**src/rtl/keypad_pkg.sv**
```systemverilog
// keypad_pkg: shared definitions for the matrix-keypad controller.
//   - scan_state_e: scan FSM states
//   - register offsets within the MMIO block, STATUS/DATA/CTRL bit positions
//   - lowest_zero(): column priority encoder (lowest active-low column wins)
//   - key_code():    (row index, column index) -> 4-bit key code
package keypad_pkg;

  typedef enum logic [1:0] {
    IDLE     = 2'd0,
    DEBOUNCE = 2'd1,
    SCAN     = 2'd2,
    RELEASE  = 2'd3
  } scan_state_e;

  localparam logic [2:0] REG_DATA   = 3'b000;
  localparam logic [2:0] REG_STATUS = 3'b010;
  localparam logic [2:0] REG_CTRL   = 3'b100;

  localparam int DATA_VALID     = 15;
  localparam int STAT_NONEMPTY  = 0;
  localparam int STAT_IRQ_EN    = 1;
  localparam int STAT_OVERFLOW  = 2;
  localparam int STAT_COUNT_LSB = 3;
  localparam int CTRL_IRQ_EN    = 0;
  localparam int CTRL_FLUSH     = 1;

  function automatic logic [1:0] lowest_zero(input logic [3:0] col);
    if (!col[0])      return 2'd0;
    else if (!col[1]) return 2'd1;
    else if (!col[2]) return 2'd2;
    else              return 2'd3;
  endfunction

  // Row 3 is the bottom row: '*' maps to E and '#' maps to F.
  function automatic logic [3:0] key_code(input logic [1:0] r, input logic [1:0] c);
    case ({r, c})
      4'd0:    return 4'h1;
      4'd1:    return 4'h2;
      4'd2:    return 4'h3;
      4'd3:    return 4'hA;
      4'd4:    return 4'h4;
      4'd5:    return 4'h5;
      4'd6:    return 4'h6;
      4'd7:    return 4'hB;
      4'd8:    return 4'h7;
      4'd9:    return 4'h8;
      4'd10:   return 4'h9;
      4'd11:   return 4'hC;
      4'd12:   return 4'hE;
      4'd13:   return 4'h0;
      4'd14:   return 4'hF;
      default: return 4'hD;
    endcase
  endfunction

endpackage

```
**src/rtl/keypad_ctrl_if.sv**
```systemverilog
// keypad_ctrl_if: CPU-side MMIO bus of the keypad controller.
//   read_enable/write_enable : one-cycle access strobes
//   address                  : register select within the block
//   write_data               : CPU write data
//   read_data_output         : combinational register read data
//   interrupt                : level interrupt to the CPU
// master = CPU side, slave = peripheral side.
interface keypad_ctrl_if;
  logic        read_enable;
  logic        write_enable;
  logic [2:0]  address;
  logic [15:0] write_data;
  logic [15:0] read_data_output;
  logic        interrupt;

  modport master (
    output read_enable, write_enable, address, write_data,
    input  read_data_output, interrupt
  );

  modport slave (
    input  read_enable, write_enable, address, write_data,
    output read_data_output, interrupt
  );
endinterface

```
**src/rtl/key_fifo.sv**
```systemverilog
// key_fifo: small key-code queue (4-bit entries, DEPTH a power of two, 2..16).
//   push/push_data : enqueue; dropped and overflow set when full (unless popping)
//   pop            : dequeue; ignored when empty
//   flush          : empties the queue, overrides push and pop
//   clear_overflow : clears the sticky overflow flag (a new overflow wins)
//   head           : current head entry (valid only when !empty)
//   full/empty/count/overflow : status
// State updates on the falling clock edge like the other MMIO peripherals.
module key_fifo #(
  parameter int DEPTH = 8
) (
  input  logic       clock,
  input  logic       reset,
  input  logic       push,
  input  logic [3:0] push_data,
  input  logic       pop,
  input  logic       flush,
  input  logic       clear_overflow,
  output logic [3:0] head,
  output logic       full,
  output logic       empty,
  output logic [4:0] count,
  output logic       overflow
);

  localparam int AW = (DEPTH > 1) ? $clog2(DEPTH) : 1;
  localparam int CW = AW + 1;

  logic [3:0]    mem [DEPTH];
  logic [AW-1:0] wr_ptr;
  logic [AW-1:0] rd_ptr;
  logic [CW-1:0] count_q;
  logic          do_push;
  logic          do_pop;

  assign empty   = (count_q == '0);
  assign full    = (count_q == CW'(DEPTH));
  assign do_pop  = pop & ~empty & ~flush;
  assign do_push = push & (~full | do_pop) & ~flush;

  // NOTE: sequential state uses non-blocking assignments so every register
  // samples the pre-edge values regardless of statement order.
  always_ff @(negedge clock or negedge reset) begin
    if (!reset) begin
      wr_ptr   <= '0;
      rd_ptr   <= '0;
      count_q  <= '0;
      overflow <= 1'b0;
    end else begin
      if (flush) begin
        wr_ptr  <= '0;
        rd_ptr  <= '0;
        count_q <= '0;
      end else begin
        if (do_push) wr_ptr <= wr_ptr + 1'b1;
        if (do_pop)  rd_ptr <= rd_ptr + 1'b1;
        case ({do_push, do_pop})
          2'b10:   count_q <= count_q + 1'b1;
          2'b01:   count_q <= count_q - 1'b1;
          default: ;
        endcase
      end
      if (push && full && !do_pop && !flush) overflow <= 1'b1;
      else if (clear_overflow)               overflow <= 1'b0;
    end
  end

  // NOTE: the storage array is deliberately not reset; the pointers and count
  // define which entries are meaningful, and an unreset array maps to plain RAM.
  always_ff @(negedge clock) begin
    if (do_push) mem[wr_ptr] <= push_data;
  end

  assign head  = mem[rd_ptr];
  assign count = 5'(count_q);

endmodule

```
**src/rtl/keypad_ctrl.sv**
```systemverilog
// keypad_ctrl: buffered 4x4 matrix-keypad controller on the MMIO bus.
//   clock  : system clock, all state changes on the falling edge
//   reset  : asynchronous, active-low
//   column : keypad columns (active-low, pulled up)
//   row    : keypad row drive (active-low)
//   bus    : keypad_ctrl_if.slave (read/write strobes, address, data, interrupt)
// Registers: DATA (pop-on-read), STATUS (read clears overflow), CTRL (irq_en, flush).
// Optional macro KEYPAD_AUTOREPEAT_EN: re-pushes a held key every REPEAT_CYCLES.
module keypad_ctrl
  import keypad_pkg::*;
#(
  parameter logic [15:0] DEBOUNCE_CYCLES = 16'hFFFF,
  parameter int          FIFO_DEPTH      = 8,
  parameter logic [19:0] REPEAT_CYCLES   = 20'hFFFFF
) (
  input  logic         clock,
  input  logic         reset,
  input  logic [3:0]   column,
  output logic [3:0]   row,
  keypad_ctrl_if.slave bus
);

  localparam logic [15:0] DEB_LAST = DEBOUNCE_CYCLES - 16'd1;

  scan_state_e state;
  logic [15:0] deb_cnt;
  logic [1:0]  scan_row;
  logic        scan_phase;   // 0: row settling, 1: column sampled
  logic        irq_en;
  logic        irq_q;

  logic        col_low;
  logic        scan_push;
  logic [3:0]  scan_code;
  logic        rpt_push;
  logic        push;
  logic [3:0]  push_data;

  logic        pop;
  logic        flush;
  logic        clear_ov;
  logic        ctrl_wr;
  logic        irq_en_next;
  logic        draining;

  logic [3:0]  head;
  logic        full;
  logic        empty;
  logic [4:0]  count;
  logic        overflow;

  assign col_low   = (column != 4'hF);
  assign scan_push = (state == SCAN) && scan_phase && col_low;
  assign scan_code = key_code(scan_row, lowest_zero(column));
  assign push      = scan_push | rpt_push;
  assign row       = (state == SCAN) ? ~(4'b0001 << scan_row) : 4'b0000;

  always_ff @(negedge clock or negedge reset) begin
    if (!reset) begin
      state      <= IDLE;
      deb_cnt    <= '0;
      scan_row   <= '0;
      scan_phase <= 1'b0;
    end else begin
      case (state)
        IDLE: begin
          deb_cnt <= '0;
          if (col_low) state <= DEBOUNCE;
        end
        DEBOUNCE: begin
          if (!col_low) begin
            state   <= IDLE;
            deb_cnt <= '0;
          end else if (deb_cnt == DEB_LAST) begin
            state      <= SCAN;
            deb_cnt    <= '0;
            scan_row   <= 2'd0;
            scan_phase <= 1'b0;
          end else begin
            deb_cnt <= deb_cnt + 16'd1;
          end
        end
        SCAN: begin
          scan_phase <= ~scan_phase;
          if (scan_phase) begin
            if (col_low) begin
              state   <= RELEASE;
              deb_cnt <= '0;
            end else if (scan_row == 2'd3) begin
              state <= IDLE;  // glitch: key gone before any row matched
            end else begin
              scan_row <= scan_row + 2'd1;
            end
          end
        end
        RELEASE: begin
          if (col_low) begin
            deb_cnt <= '0;
          end else if (deb_cnt == DEB_LAST) begin
            state   <= IDLE;
            deb_cnt <= '0;
          end else begin
            deb_cnt <= deb_cnt + 16'd1;
          end
        end
      endcase
    end
  end

`ifdef KEYPAD_AUTOREPEAT_EN
  localparam logic [19:0] RPT_LAST = REPEAT_CYCLES - 20'd1;

  logic [19:0] rpt_cnt;
  logic [3:0]  held_code;

  assign rpt_push  = (state == RELEASE) && col_low && (rpt_cnt == RPT_LAST);
  assign push_data = scan_push ? scan_code : held_code;

  always_ff @(negedge clock or negedge reset) begin
    if (!reset) begin
      rpt_cnt   <= '0;
      held_code <= '0;
    end else begin
      if (scan_push) held_code <= scan_code;
      if (state == RELEASE && col_low) rpt_cnt <= rpt_push ? 20'd0 : rpt_cnt + 20'd1;
      else                             rpt_cnt <= '0;
    end
  end
`else
  logic unused_repeat;
  assign unused_repeat = ^REPEAT_CYCLES;
  assign rpt_push      = 1'b0;
  assign push_data     = scan_code;
`endif

  // Bus decode
  assign ctrl_wr     = bus.write_enable && (bus.address == REG_CTRL);
  assign flush       = ctrl_wr && bus.write_data[CTRL_FLUSH];
  assign irq_en_next = ctrl_wr ? bus.write_data[CTRL_IRQ_EN] : irq_en;
  assign pop         = bus.read_enable && (bus.address == REG_DATA);
  assign clear_ov    = bus.read_enable && (bus.address == REG_STATUS);

  // The queue becomes empty at this edge: drop the interrupt on the same edge.
  assign draining = flush | (pop & (count == 5'd1) & ~push);

  logic unused_wdata;
  assign unused_wdata = ^bus.write_data[15:2];

  always_ff @(negedge clock or negedge reset) begin
    if (!reset) begin
      irq_en <= 1'b0;
      irq_q  <= 1'b0;
    end else begin
      irq_en <= irq_en_next;
      irq_q  <= irq_en_next & ~empty & ~draining;
    end
  end

  assign bus.interrupt = irq_q;

  // NOTE: every output of a combinational block gets a default first, so no
  // path through the case can leave it unassigned and infer a latch.
  always_comb begin
    bus.read_data_output = '0;
    case (bus.address)
      REG_DATA: begin
        bus.read_data_output[DATA_VALID] = ~empty;
        bus.read_data_output[3:0]        = empty ? 4'd0 : head;
      end
      REG_STATUS: begin
        bus.read_data_output[STAT_COUNT_LSB +: 5] = count;
        bus.read_data_output[STAT_OVERFLOW]       = overflow;
        bus.read_data_output[STAT_IRQ_EN]         = irq_en;
        bus.read_data_output[STAT_NONEMPTY]       = ~empty;
      end
      default: ;
    endcase
  end

  key_fifo #(.DEPTH(FIFO_DEPTH)) u_fifo (
    .clock          (clock),
    .reset          (reset),
    .push           (push),
    .push_data      (push_data),
    .pop            (pop),
    .flush          (flush),
    .clear_overflow (clear_ov),
    .head           (head),
    .full           (full),
    .empty          (empty),
    .count          (count),
    .overflow       (overflow)
  );

  logic unused_full;
  assign unused_full = full;

endmodule

```
**src/flat_wrapper.sv**
```systemverilog
// flat-port wrapper written by rule: the top's interface ports become plain ports
module keypad_ctrl_flat import keypad_pkg::*;
#(
  parameter logic [15:0] DEBOUNCE_CYCLES = 16'hFFFF,
  parameter int          FIFO_DEPTH      = 8,
  parameter logic [19:0] REPEAT_CYCLES   = 20'hFFFFF
)
  (clock, reset, column, row, bus_read_enable, bus_write_enable, bus_address, bus_write_data, bus_read_data_output, bus_interrupt);
  keypad_ctrl_if bus_i ();
  input  logic clock;
  input  logic reset;
  input  logic [3:0] column;
  output logic [3:0] row;
  input wire logic [$bits(bus_i.read_enable)-1:0] bus_read_enable;
  input wire logic [$bits(bus_i.write_enable)-1:0] bus_write_enable;
  input wire logic [$bits(bus_i.address)-1:0] bus_address;
  input wire logic [$bits(bus_i.write_data)-1:0] bus_write_data;
  output wire logic [$bits(bus_i.read_data_output)-1:0] bus_read_data_output;
  output wire logic [$bits(bus_i.interrupt)-1:0] bus_interrupt;
  assign bus_i.read_enable = bus_read_enable;
  assign bus_i.write_enable = bus_write_enable;
  assign bus_i.address = bus_address;
  assign bus_i.write_data = bus_write_data;
  assign bus_read_data_output = bus_i.read_data_output;
  assign bus_interrupt = bus_i.interrupt;
  keypad_ctrl #(.DEBOUNCE_CYCLES(DEBOUNCE_CYCLES), .FIFO_DEPTH(FIFO_DEPTH), .REPEAT_CYCLES(REPEAT_CYCLES)) u_core (.clock(clock), .reset(reset), .column(column), .row(row), .bus(bus_i));
endmodule
```
**config.mk**
```make
export PLATFORM = asap7
export DESIGN_NAME = keypad_ctrl_flat
export DESIGN_NICKNAME = d
export VERILOG_FILES = /design/src/rtl/keypad_pkg.sv /design/src/rtl/keypad_ctrl_if.sv /design/src/rtl/key_fifo.sv /design/src/rtl/keypad_ctrl.sv /design/src/flat_wrapper.sv
export SDC_FILE = /design/constraint.sdc
export NUM_CORES = 1
export LEC_CHECK = 0
export ABC_AREA = 1
export BUFFER_PORTS_ARGS = -buffer_cell BUFx4_ASAP7_75t_R
export CAP_MARGIN = 25
export CORE_AREA = 1 1 12.5 12.7
export CORNER = BC
export DETAILED_ROUTE_END_ITERATION = 7
export DIE_AREA = 0 0 13.5 13.7
export GPL_ROUTABILITY_DRIVEN = 0
export GPL_TIMING_DRIVEN = 0
export HOLD_SLACK_MARGIN = 10.0
export PLACE_DENSITY = 0.75
export SETUP_SLACK_MARGIN = 15.0
export SLEW_MARGIN = 15
export SYNTH_ARGS = -nofsm -noshare
export SYNTH_HDL_FRONTEND = slang
export SYNTH_SLANG_ARGS = --single-unit
```
**constraint.sdc**
```tcl
# times in ps, capacitances in fF
create_clock -name clock -period 270 [get_ports clock]
set_input_delay 27 -clock clock [delete_from_list [all_inputs] [get_ports clock]]
set_output_delay 27 -clock clock [all_outputs]
set_load 3 [all_outputs]
```
### After elaboration in Yosys (flattened, before gate mapping)

Memory sizes are Yosys's and may differ from the RTL's.
Cells that the tools add are included.

* add/subtract/negate cells: 6
* multipliers: 0
* div/mod/pow operators: 0
* magnitude comparators: 0
* eq/ne operators: 23
* shifts and indexed selects: 1
* muxes and demuxes: 42
* bitwise operators: 17
* reductions and logical operators: 23

Operators by type and width (count)
* $mux W16: 5
* $pmux W16 S4: 1
* $mux W2: 14
* $add A16 B1 Y16 const B: 1
* $eq A16 B16 Y1 const B: 1
* $pmux W4 S2: 2
* $mux W3: 5
* $mux W4: 3
* $ne A2 B1 Y1 const B: 6
* $reduce_and A6 Y1: 2
* $logic_and A1 B1 Y1: 9
* $mux W1: 9
* $and A1 B1 Y1: 8
* $eq A2 B2 Y1 const B: 4
* $pmux W2 S4: 1
* $reduce_bool A2 Y1: 4
* $add A3 B1 Y3 const B: 2
* $ne A2 B2 Y1 const B: 3
* $not A1 Y1: 6
* $add A4 B1 Y4 const B: 1
* $eq A2 B1 Y1 const B: 2
* $eq A4 B1 Y1 const B: 1
* $eq A4 B4 Y1 const B: 1
* $logic_not A4 Y1: 1
* 18 further kinds: 20

* register bits: 34
* latch bits: 0
* bits in writable memories: 32
* ROM bits: 64
* bits of input ports: 27
* output and inout bits: 21
* logic and storage cells: 124
* memories: 2

Memory list
* (no name shown): depth 16, bits a word 4, read ports 1, clocked after Yosys merged registers in 0, wr ports 0, line keypad_pkg.sv:36 `case ({r, c})`
* u_core.u_fifo.mem: depth 8, bits a word 4, read ports 1, clocked after Yosys merged registers in 0, wr ports 1, line key_fifo.sv:29 `logic [3:0] mem [DEPTH];`

### Depth between registers and ports, before layout

Gate-level depths: netlist of the first run.

* depth after elaboration: 11
* gate-level depth with buffers: 10
* mapped depth without buffers: 9

### By module

Synthesis of the first run repeated with hierarchy kept, for this count alone.

* cell total of the unflattened synthesis: 503
* area, all modules: 63.175 um^2

By module, submodules not included
* key_fifo: instances 1, cells each 260, area an instance 33.665 um^2, sequential area each 13.501 um^2
* keypad_ctrl: instances 1, cells each 243, area an instance 29.510 um^2, sequential area each 8.719 um^2

==> results.md, run 1 <==
* Die span in y at ~14 µm
* Critical path's slowest cell: DFFASRHQNx1
* Share of cells above drive strength 1 at 32.76%
* Worst R2R Setup Slack at around 37 ps
* Worst Reg2Reg Path Length in Cells at 12
* Total Routed Length at ~1400 µm
* First-pass GRT wire length at 2200 µm
* Avg WL per Cell at about 1.7 µm
* Hold crit path type: reg2reg
* Peak supply drop at approximately 6.4 mV
* FF+latch count, synth at 66
* Worst Setup Slack post-DPL at -79.57 ps
* Power consumption at roughly 2.3 mW
* Top cell family by delay on the critical path: compound AO/OA/AOI/OAI gates
* Cell accounting for the most synthesized area: DFFASRHQNx1
* Setup-failing EPs final at 14
* Util after Layout at between 60% and 70%
* H-tree depth at 3
* Power Dens Cells at roughly 25000 nW/µm²
* Commonest cells in the netlist: NAND2x1, INVx1, NOR2x1
* Sequential share of the synthesized area at 31.50%
* Gr usage total at between 9 and 10%
* Crit path buf inv count at 3
* N_diodes at 0
* Final net count at roughly 770
* Actual slew at the worst max-slew pin at approximately 70 ps
* Largest net degree at the start of global routing at 35
* Die width at around 14 µm
* Synth top area share at between 15 and 20%
* Worst-path cell chain: BUFx6f -> INVx5 -> AO21x1 -> AO21x1 -> NAND2x1 -> OAI21x1 -> OAI22x1 -> BUFx4f
* Cell mode on critical path: AO21x1
* DRT Pass-1 Iters at 3
* Max FO, Critical Path at 6
* Slew margin rel. at 78.30%
* Crit path DAT at between 300 and 400 ps
* Drt first-iter violations at 64
* Top cells by area, synth: DFFASRHQNx1, DFFLQNx1, NAND2x1
* Via density at roughly 6.2
* Num ports at 48
* Clock slew at reported path FFs at about 17 ps
* Top-count cell post-synth: NAND2x1
* Yosys warns at 1
* Max-Cap Viols at 0
* Worst-skew pair later-pin latency at between 50 and 60 ps
* Total gr overflow at 0
* Area growth syn-to-layout at 30.82%
* Post-Syn Area per Cell at ~0.13 µm²
* Critical path launch point type: flip-flop
* Core ar. at between 100 and 150 µm²
* TritonCTS Buffers at 9
* Leak at about 60 nW
* Setup Skew at 10.40 ps
* Area share of fa/ha/maj cells after synthesis at 0%
* DRC viols at 0
* Row count at 43
* Yosys cell types at 34
* WS Path Type: reg2out
* Clock buffer depth at 2
* DP HPWL at around 960 µm
* Vias in the first global route at 4979
* Post-Syn Area at 70.54 µm²
* Port bufs at 25
* Final worst-path setup slack at -105.8 ps
* Final hold vios at 0
* Number of clock sinks at between 60 and 70
* CTS tree: done
* DP Cell Count at 713
* XOR/XNOR share of the synthesized area at between 3 and 4%
* Final Non-Filler Cells at roughly 840
* Simple-gate share of the synthesized area at between 30% and 40%
* Max incr delay on CP at 45 ps
* Top FF cell, synth: DFFASRHQNx1
* Syn Inst Count at roughly 560
* Async S/R FF share, synth at 51.52%
* Largest family of logic cells by synthesized area: simple AND/OR/NAND/NOR gates
* RSZ-0062 raised after global routing: true
* CP required at about 240 ps
* Status: finished, violations left
* WHS Path Cells at 1
* Endpoint class of the critical path: output pin
* Root Buffer Master: BUFx4
* Die ar. at 185.0 µm²
* Hold Worst Slack at 40.04 ps
* CP Depth at 8
* Failing checks: setup timing
* Post-route ant nets at 0
* Slew Limit Fails at 0
* Starting Density at between 50% and 60%
* Via count at 5207
* Complex-gate fraction of the synthesized area at a little over a fifth
-- power breakdown --
group          internal (mW)  switching, mW  total (mW)  leakage (nW)
combinational          0.581          0.804        1.38          47.9
sequential             0.485         0.0786       0.563          8.70
clock                  0.162          0.193       0.355          1.85
total                   1.23           1.08        2.30          58.5
-- worst reg2reg max path, stage by stage, from the launching register on --
cell and delay [ps]:
DFFASRHQNx1 41, BUFx6f 18, INVx6 7, NOR2x2 9
BUFx3 19, OAI21x1 12, NOR2x2 15, NAND2x2 18
NOR2x2 18, BUFx3 18, AOI21x1 19, NOR2x1 14
NOR2x1 9
-- state kept, by name, indices dropped and copies added, names as in the netlist --
register	cells
u_core.deb_cnt	16
u_core.u_fifo.wr_ptr	3
u_core.u_fifo.rd_ptr	3
u_core.bus.interrupt	1
u_core.scan_row	2
u_core.u_fifo.count_q	4
u_core.u_fifo.mem	32
u_core.irq_en	1
u_core.u_fifo.overflow	1
u_core.state	2
u_core.scan_phase	1
-- through the flow --
step	setup TNS (ps)	cell area [µm²]
after floorplan	-1747	73.48
after global placement	-4047	78.54
after detailed placement	-4159	78.54
after CTS	-1139	86.43
after global routing	-948.0	92.28
final	-840.4	92.28
-- layout by cell type, fill, tap and decap left out, types with 3 or more instances in the layout --
cell type	n
NAND2x2	26
TIEHIx1	34
BUFx4f	9
NAND3x1	28
BUFx2	12
INVx2	6
NOR3x1	4
AOI21x1	19
DFFLQNx1	32
XOR2x2	13
OAI22x1	5
BUFx3	57
XNOR2x2	3
NAND2x1	66
BUFx4	14
AO21x1	52
BUFx12f	3
AND3x1	7
INVx4	4
AO22x1	3
INVx3	7
BUFx6f	36
DFFASRHQNx1	34
NOR2x1	59
NAND3x2	9
INVx1	97
OA21x2	5
AND2x2	17
BUFx5	3
OAI21x1	52
TIELOx1	8
NOR2x2	14
-- layer usage --
| layer | track usage (%) | wire length, µm |
|---|---|---|
| M3 | 18.58 | 733 |
| M4 | 2.679 | 135 |
| M5 | 3.044 | 27 |
| M6 | 0 | 0 |
| M7 | 0 | 0 |
| M2 | 20.18 | 502 |
-- cell families after synthesis --
logic type      Yosys count
compound gates          140
buf+inv                 103
xor+xnor                 16
other cells               2
flops                    66
simple gates            235
-- layout make-up --
type / count / area (µm²)
Timing Repair inverter: 1 / 0.05832
Tap cell: 86 / 2.508
Fill cell: 639 / 40.63
Sequential cell: 66 / 22.22
Buffer: 23 / 2.377
Tie cell: 42 / 1.837
Clock inverter: 37 / 1.720
Multi-Input combinational cell: 391 / 45.02
Inverter: 79 / 4.010
Clock buffer: 13 / 1.443
Timing Repair Buffer: 99 / 11.08
-- timing repair --
action,in CTS,in global routing
pin swaps,14,41
hold endpoints to repair,0,0
setup buffers,37,33
hold buffers,0,0
gates cloned,2,3
setup endpoints to repair,67,62
gates resized for setup,54,42
-- final timing paths --
| path | start | to |
|---|---|---|
| min | u_core.u_fifo.mem[3][0] | u_core.u_fifo.mem[3][0] |
| min in group asynchronous | reset | u_core.u_fifo.overflow |
| min reg2reg | u_core.u_fifo.mem[3][0] | u_core.u_fifo.mem[3][0] |
| max reg2reg | u_core.state[0] | u_core.u_fifo.count_q[1] |
| max | u_core.u_fifo.rd_ptr[0] | bus_read_data_output[0] |
| max in group asynchronous | reset | u_core.deb_cnt[13] |
Note: power is estimated with default switching activity, not from simulation.
==> inputs of run 2 (changes only) <==
CORE_AREA = 1 1 12 12.2   (was 1 1 12.5 12.7)
DIE_AREA = 0 0 13 13.2   (was 0 0 13.5 13.7)
PLACE_DENSITY = 0.81   (was 0.75)
==> results.md, run 2 (synthesis results as in run 1) <==
* Status: finished, violations left (unchanged)
* Failing checks: setup timing (unchanged)
* Leak at 53.36 nW (was 58.47 nW)
* Max FFs per register at 32 (unchanged)
* Most frequent cells in the layout: INVx1, NAND2x1, NOR2x1 (unchanged)
* Final worst-path setup slack at -106.0 ps (was -105.8 ps)
* Most flops, register: u_core.u_fifo.mem (unchanged)
* Via count at 5122 (was 5207)
* DP Cell Count at 709 (was 713)
* Final net count at 754 (was 773)
* Cell mode on critical path: AO21x1 (unchanged)
* Max FO, Critical Path at 8 (was 6)
* DRT Pass-1 Iters at 2 (was 3)
* Combinational Power Share at 59.6% (was 60.1%)
* Core ar. at 121.3 µm² (was 132.9 µm²)
* Clock power frac at 15.3% (was 15.4%)
* Number of clock sinks at 66 (unchanged)
* Row count at 41 (was 43)
* Die ar. at 171.6 µm² (was 185.0 µm²)
* Worst-skew pair later-pin latency at 56 ps (about the same)
* Switching share of power at 47.16% (was 46.71%)
* Slew margin rel. at 72.66% (was 78.30%)
* Top cell family by delay on the critical path: compound AO/OA/AOI/OAI gates (unchanged)
* Total gr overflow at 0 (unchanged)
* Multi-input logic area at 43.90 µm² (was 45.02 µm²)
* CTS Hold Bufs at 0 (unchanged)
* Actual slew at the worst max-slew pin at 87.47 ps (was 69.46 ps)
* Hold Worst Slack at 40.83 ps (was 40.04 ps)
* Gr usage total at 9.889% (was 9.119%)
* Crit path DAT at 349 ps (about the same)
* Max-Cap Viols at 0 (unchanged)
* P_int at 1.180 mW (was 1.227 mW)
* Crit path buf inv count at 3 (unchanged)
* Die span in y at 13.20 µm (was 13.70 µm)
* Share of cells above drive strength 1 at 29.78% (was 32.76%)
* RSZ-0062 raised after global routing: true (unchanged)
* Port bufs at 25 (unchanged)
* Drt first-iter violations at 45 (was 64)
* Clock buffer depth at 2 (unchanged)
* Power Dens Cells at 25400 nW/µm² (was 24960 nW/µm²)
* Commonest non-fill, non-tap cell in the layout: INVx1 (unchanged)
* Peak supply drop at 11.50 mV (was 6.384 mV)
* Post-route ant nets at 0 (unchanged)
* WS Path Type: reg2out (unchanged)
* Hold crit path type: reg2reg (unchanged)
* Sequential share of power at 25.1% (was 24.5%)
* Num ports at 48 (unchanged)
* Clock slew at reported path FFs at 16 ps (was 17 ps)
* Slew Limit Fails at 0 (unchanged)
* Critical path launch point type: flip-flop (unchanged)
* Worst Setup Slack post-DPL at -80.31 ps (was -79.57 ps)
* Max incr delay on CP at 42 ps (was 45 ps)
* Endpoint class of the critical path: output pin (unchanged)
* Final Non-Filler Cells at 814 (was 837)
* Final hold vios at 0 (unchanged)
* Critical path's slowest cell: DFFASRHQNx1 (unchanged)
* CP required at 243 ps (about the same)
* Setup Skew at 10.15 ps (was 10.40 ps)
* Die width at 13 µm (was 13.50 µm)
* Largest regs: u_core.u_fifo.mem: 32 flops, u_core.deb_cnt: 16 flops, u_core.u_fifo.count_q: 4 flops (unchanged)
* Power consumption at 2.233 mW (was 2.303 mW)
* H-tree depth at 3 (unchanged)
* TritonCTS Buffers at 9 (unchanged)
* Largest net degree at the start of global routing at 35 (unchanged)
* Starting Density at 58.13% (was 53.07%)
* DP HPWL at 963.4 µm (was 959.6 µm)
* Vias in the first global route at 4956 (was 4979)
* Via density at 6.292 (was 6.221)
* Worst-path cell chain: BUFx6f -> BUFx3 -> AO21x1 -> AO21x1 -> NAND2x1 -> OAI21x1 -> OAI22x1 -> BUFx4f (was BUFx6f -> INVx5 -> AO21x1 -> AO21x1 -> NAND2x1 -> OAI21x1 -> OAI22x1 -> BUFx4f)
* N_diodes at 0 (unchanged)
* Area growth syn-to-layout at 24.60% (was 30.82%)
* Fillers at 615 (was 639)
* Root Buffer Master: BUFx4 (unchanged)
* DRC viols at 0 (unchanged)
* Reg area at 22.22 µm² (unchanged)
* CTS tree: done (unchanged)
* TNS Setup at -1167 ps (was -840.4 ps)
* Total Routed Length at 1354 µm (was 1398 µm)
* First-pass GRT wire length at 2225 µm (was 2200 µm)
* Switching power at 1.053 mW (was 1.076 mW)
* Avg WL per Cell at 1.663 µm (was 1.670 µm)
* Setup-failing EPs final at 48 (was 14)
run 2: cell types whose count changed in the layout (fill, tap and decap cells not counted), sizes merged:
cell,change
BUF,-19
run 2: worst paths after layout:
kind,startpoint,to,slack [ps],cells past startpoint
worst min-delay path,u_core.u_fifo.mem[3][0],u_core.u_fifo.mem[3][0],41,1
max in group asynchronous,reset,u_core.state[0],133,1
worst max register to register,u_core.state[0],u_core.u_fifo.mem[5][0],32,12
worst max-delay path,u_core.u_fifo.rd_ptr[0],bus_read_data_output[3],-106,8
worst min register to register,u_core.u_fifo.mem[3][0],u_core.u_fifo.mem[3][0],41,1
min in group asynchronous,reset,u_core.deb_cnt[10],118,1
run 2: layer usage:
layer / vias up / global-route usage, % / wire [µm]
M1: 2076 / - / -
M2: 2770 / 22.06 / 481
M3: 244 / 20.53 / 722
M4: 32 / 2.783 / 124
M5: 0 / 2.852 / 25
M6: 0 / 0 / 0
M7: - / 0 / 0
run 2: layout make-up:
type                    instances  area share, %
plain buffers                  23          2.605
clock buffers                  12          1.493
clock inverters                38          1.991
inverters                      79          4.545
multi-input cells             391          49.95
flip-flops and latches         66          25.28
well taps                      82          2.721
tie cells                      42          2.090
repair buffers                 81          9.323
run 2: power groups by stage:
stage          Sequential [mW]  Clock, mW  Combinational [mW]
3_5_place_dp             0.584     0.0387                1.11
5_1_grt                  0.565      0.367                1.38
3_3_place_gp             0.583     0.0387                1.09
4_1_cts                  0.561      0.341                1.30
2_1_floorplan            0.573     0.0387               0.972
6_report                 0.561      0.341                1.33
run 2: timing repair:
action / 4_1_cts / 5_1_grt
pin swaps: 20 / 6
endpoints found under the setup margin: 68 / 54
setup buffers: 48 / 7
cloned: 1 / 0
gates resized for setup: 54 / 1
run 2: stage by stage:
stage	instance area [µm²]	util, %
4_1_cts	87.26	71.91
5_1_grt	87.89	72.43
2_1_floorplan	73.48	-
6_report	87.89	72.43
3_3_place_gp	78.43	64.63
3_5_place_dp	78.43	64.63
==> inputs of run 3 (changes only) <==
CAP_MARGIN = not set   (was 25)
CELL_PAD_IN_SITES_DETAIL_PLACEMENT = 1   (was not set)
CELL_PAD_IN_SITES_GLOBAL_PLACEMENT = 1   (was not set)
CORE_AREA = 1 1 13.3 13.5   (was 1 1 12 12.2)
DIE_AREA = 0 0 14.3 14.5   (was 0 0 13 13.2)
PLACE_DENSITY = not set   (was 0.81)
PLACE_DENSITY_LB_ADDON = 0.1   (was not set)
==> results.md, run 3 (synthesis results as in run 1) <==
* Global Route M3 Usage at 20.23% (was 20.53%)
* Setup Skew at 10.38 ps (was 10.15 ps)
* First-pass GRT wire length at 2534 µm (was 2225 µm)
* Multi-input logic area at 44.22 µm² (was 43.90 µm²)
* Hold crit path type: reg2reg (unchanged)
* DP HPWL at 1104 µm (was 963.4 µm)
* Final worst-path setup slack at -104.5 ps (was -106.0 ps)
* DP Cell Count at 719 (was 709)
* Num ports at 48 (unchanged)
* H-tree depth at 3 (unchanged)
* Slew margin rel. at 73.34% (was 72.66%)
* Critical path launch point type: flip-flop (unchanged)
* Worst R2R Setup Slack at 20 ps (was 32 ps)
* Total gr overflow at 0 (unchanged)
* Port bufs at 25 (unchanged)
* Die ar. at 207.4 µm² (was 171.6 µm²)
* Fillers at 1141 (was 615)
* Grt M4 use at 2.358% (was 2.783%)
* CTS Hold Bufs at 0 (unchanged)
* WS Path Type: reg2out (unchanged)
* DR WL M4 at 92 µm (was 124 µm)
* Max FFs per register at 32 (unchanged)
* Reg area at 22.22 µm² (unchanged)
* RSZ-0062 raised after global routing: true (unchanged)
* Power Dens Cells at 25940 nW/µm² (was 25400 nW/µm²)
* Util after Layout at 59.02% (was 72.43%)
* Core ar. at 152.2 µm² (was 121.3 µm²)
* Final net count at 761 (was 754)
* CTS tree: done (unchanged)
* Max-Cap Viols at 0 (unchanged)
* Total Routed Length at 1558 µm (was 1354 µm)
* Endpoint class of the critical path: output pin (unchanged)
* Most flops, register: u_core.u_fifo.mem (unchanged)
* WL M2 at 638 µm (was 481 µm)
* Post-route ant nets at 0 (unchanged)
* Failing checks: setup timing (unchanged)
* Most frequent cells in the layout: INVx1, NAND2x1, NOR2x1 (unchanged)
* WHS Path Cells at 1 (unchanged)
* Crit path DAT at 348 ps (was 349 ps)
* FF-to-FF Start: u_core.state[0] (unchanged)
* DRT Pass-1 Iters at 2 (unchanged)
* Die width at 14.30 µm (was 13 µm)
* Row count at 46 (was 41)
* Share of cells above drive strength 1 at 30.72% (was 29.78%)
* Leak at 54.96 nW (was 53.36 nW)
* Gr usage total at 9.505% (was 9.889%)
* Number of clock sinks at 66 (unchanged)
* Via count at 5188 (was 5122)
* GR peak layer: M2 (unchanged)
* Final Non-Filler Cells at 831 (was 814)
* Area growth syn-to-layout at 27.39% (was 24.60%)
* Hold Worst Slack at 39.90 ps (was 40.83 ps)
* CP required at 243 ps (about the same)
* Max FO, Critical Path at 10 (was 8)
* Clock slew at reported path FFs at 17 ps (was 16 ps)
* Peak supply drop at 5.425 mV (was 11.50 mV)
* Clock buffer depth at 2 (unchanged)
* Root Buffer Master: BUFx4 (unchanged)
* Via density at 6.243 (was 6.292)
* Vias in the first global route at 5325 (was 4956)
* Slew Limit Fails at 0 (unchanged)
* Grt M2 use at 20.69% (was 22.06%)
* N_diodes at 0 (unchanged)
* DRC viols at 0 (unchanged)
* Drt first-iter violations at 43 (was 45)
* HP Start: u_core.u_fifo.mem[3][0] (unchanged)
* Commonest non-fill, non-tap cell in the layout: INVx1 (unchanged)
* TritonCTS Buffers at 9 (unchanged)
* Status: finished, violations left (unchanged)
* Placed cell area at 78.72 µm² (was 78.43 µm²)
* Largest net degree at the start of global routing at 35 (unchanged)
* Hold worst-path end: u_core.u_fifo.mem[3][0] (unchanged)
* Avg WL per Cell at 1.875 µm (was 1.663 µm)
* DR WL M3 at 802 µm (was 722 µm)
* Final hold vios at 0 (unchanged)
* Worst Reg2Reg Path Length in Cells at 13 (was 12)
* Die span in y at 14.50 µm (was 13.20 µm)
* Worst R2R End: u_core.u_fifo.mem[1][3] (was u_core.u_fifo.mem[5][0])
* Design Area, Final at 89.86 µm² (was 87.89 µm²)
* Worst-skew pair later-pin latency at 56 ps (about the same)
* Largest regs: u_core.u_fifo.mem: 32 flops, u_core.deb_cnt: 16 flops, u_core.u_fifo.count_q: 4 flops (unchanged)
* Power consumption at 2.331 mW (was 2.233 mW)
* Actual slew at the worst max-slew pin at 85.32 ps (was 87.47 ps)
* Setup-failing EPs final at 48 (unchanged)
* Starting Density at 46.33% (was 58.13%)
-- run 3: cell types whose count changed in the layout (fill, tap and decap cells not counted), moves of 2 or more --
| cell | previous run | this run |
|---|---|---|
| BUFx12 | 0 | 2 |
| BUFx12f | 0 | 3 |
| BUFx3 | 52 | 55 |
| BUFx4f | 9 | 5 |
| INVx3 | 9 | 7 |
-- run 3: area by class of cell --
type                    instances  share of cell area [%]
plain buffers                  23                   2.775
clock buffers                  13                   1.817
repair buffers                 86                   9.979
clock inverters                37                   1.882
multi-input cells             392                   49.21
inverters                      79                   4.478
flip-flops and latches         66                   24.73
tie cells                      42                   2.044
well taps                      92                   2.986
repair inverters                1                 0.09736
-- run 3: where the power goes --
| group | total (mW) | internal, mW | switching (mW) |
|---|---|---|---|
| registers | 0.559 | 0.485 | 0.0737 |
| logic | 1.39 | 0.582 | 0.810 |
| clock network | 0.380 | 0.183 | 0.198 |
-- run 3: worst max-delay path by stage --
stage                            startpoint                      end  depth (start not counted)
floorplan                         column[1]  u_core.u_fifo.mem[7][0]                          9
global placement                  column[0]  u_core.u_fifo.mem[1][2]                         10
detailed placement           bus_address[1]  u_core.u_fifo.mem[4][2]                          9
CTS                 u_core.u_fifo.rd_ptr[0]  bus_read_data_output[1]                          8
global route        u_core.u_fifo.rd_ptr[0]  bus_read_data_output[2]                          8
finish              u_core.u_fifo.rd_ptr[1]  bus_read_data_output[2]                          8
-- run 3: per-layer routing --
layer / vias to the layer above / part of all wire, %
M1: 2092 / -
M2: 2912 / 41
M3: 160 / 51
M4: 24 / 5.9
M5: 0 / 1.6
M6: 0 / 0
M7: - / 0
-- run 3: stage by stage --
step / setup TNS, ps / setup WS, ps
after floorplan: -1747 / -41.32
after global placement: -4210 / -80.03
after detailed placement: -4399 / -83.44
after CTS: -1137 / -105.6
after global routing: -1457 / -114.4
final: -1224 / -104.5
-- run 3: critical path: stages, from the launching register on --
cell and delay, ps:
DFFASRHQNx1 42, BUFx6f 17, INVx5 9, AO21x1 17
AO21x1 17, NAND2x1 13, OAI21x1 10, OAI22x1 11
BUFx4f 17
-- run 3: what timing repair did --
item | in CTS | in global routing
gates cloned | 3 | 0
endpoints found under the setup margin | 68 | 71
resized for setup | 62 | 5
pin swaps | 17 | 15
hold endpoints to repair | 0 | 0
setup buffers | 53 | 7
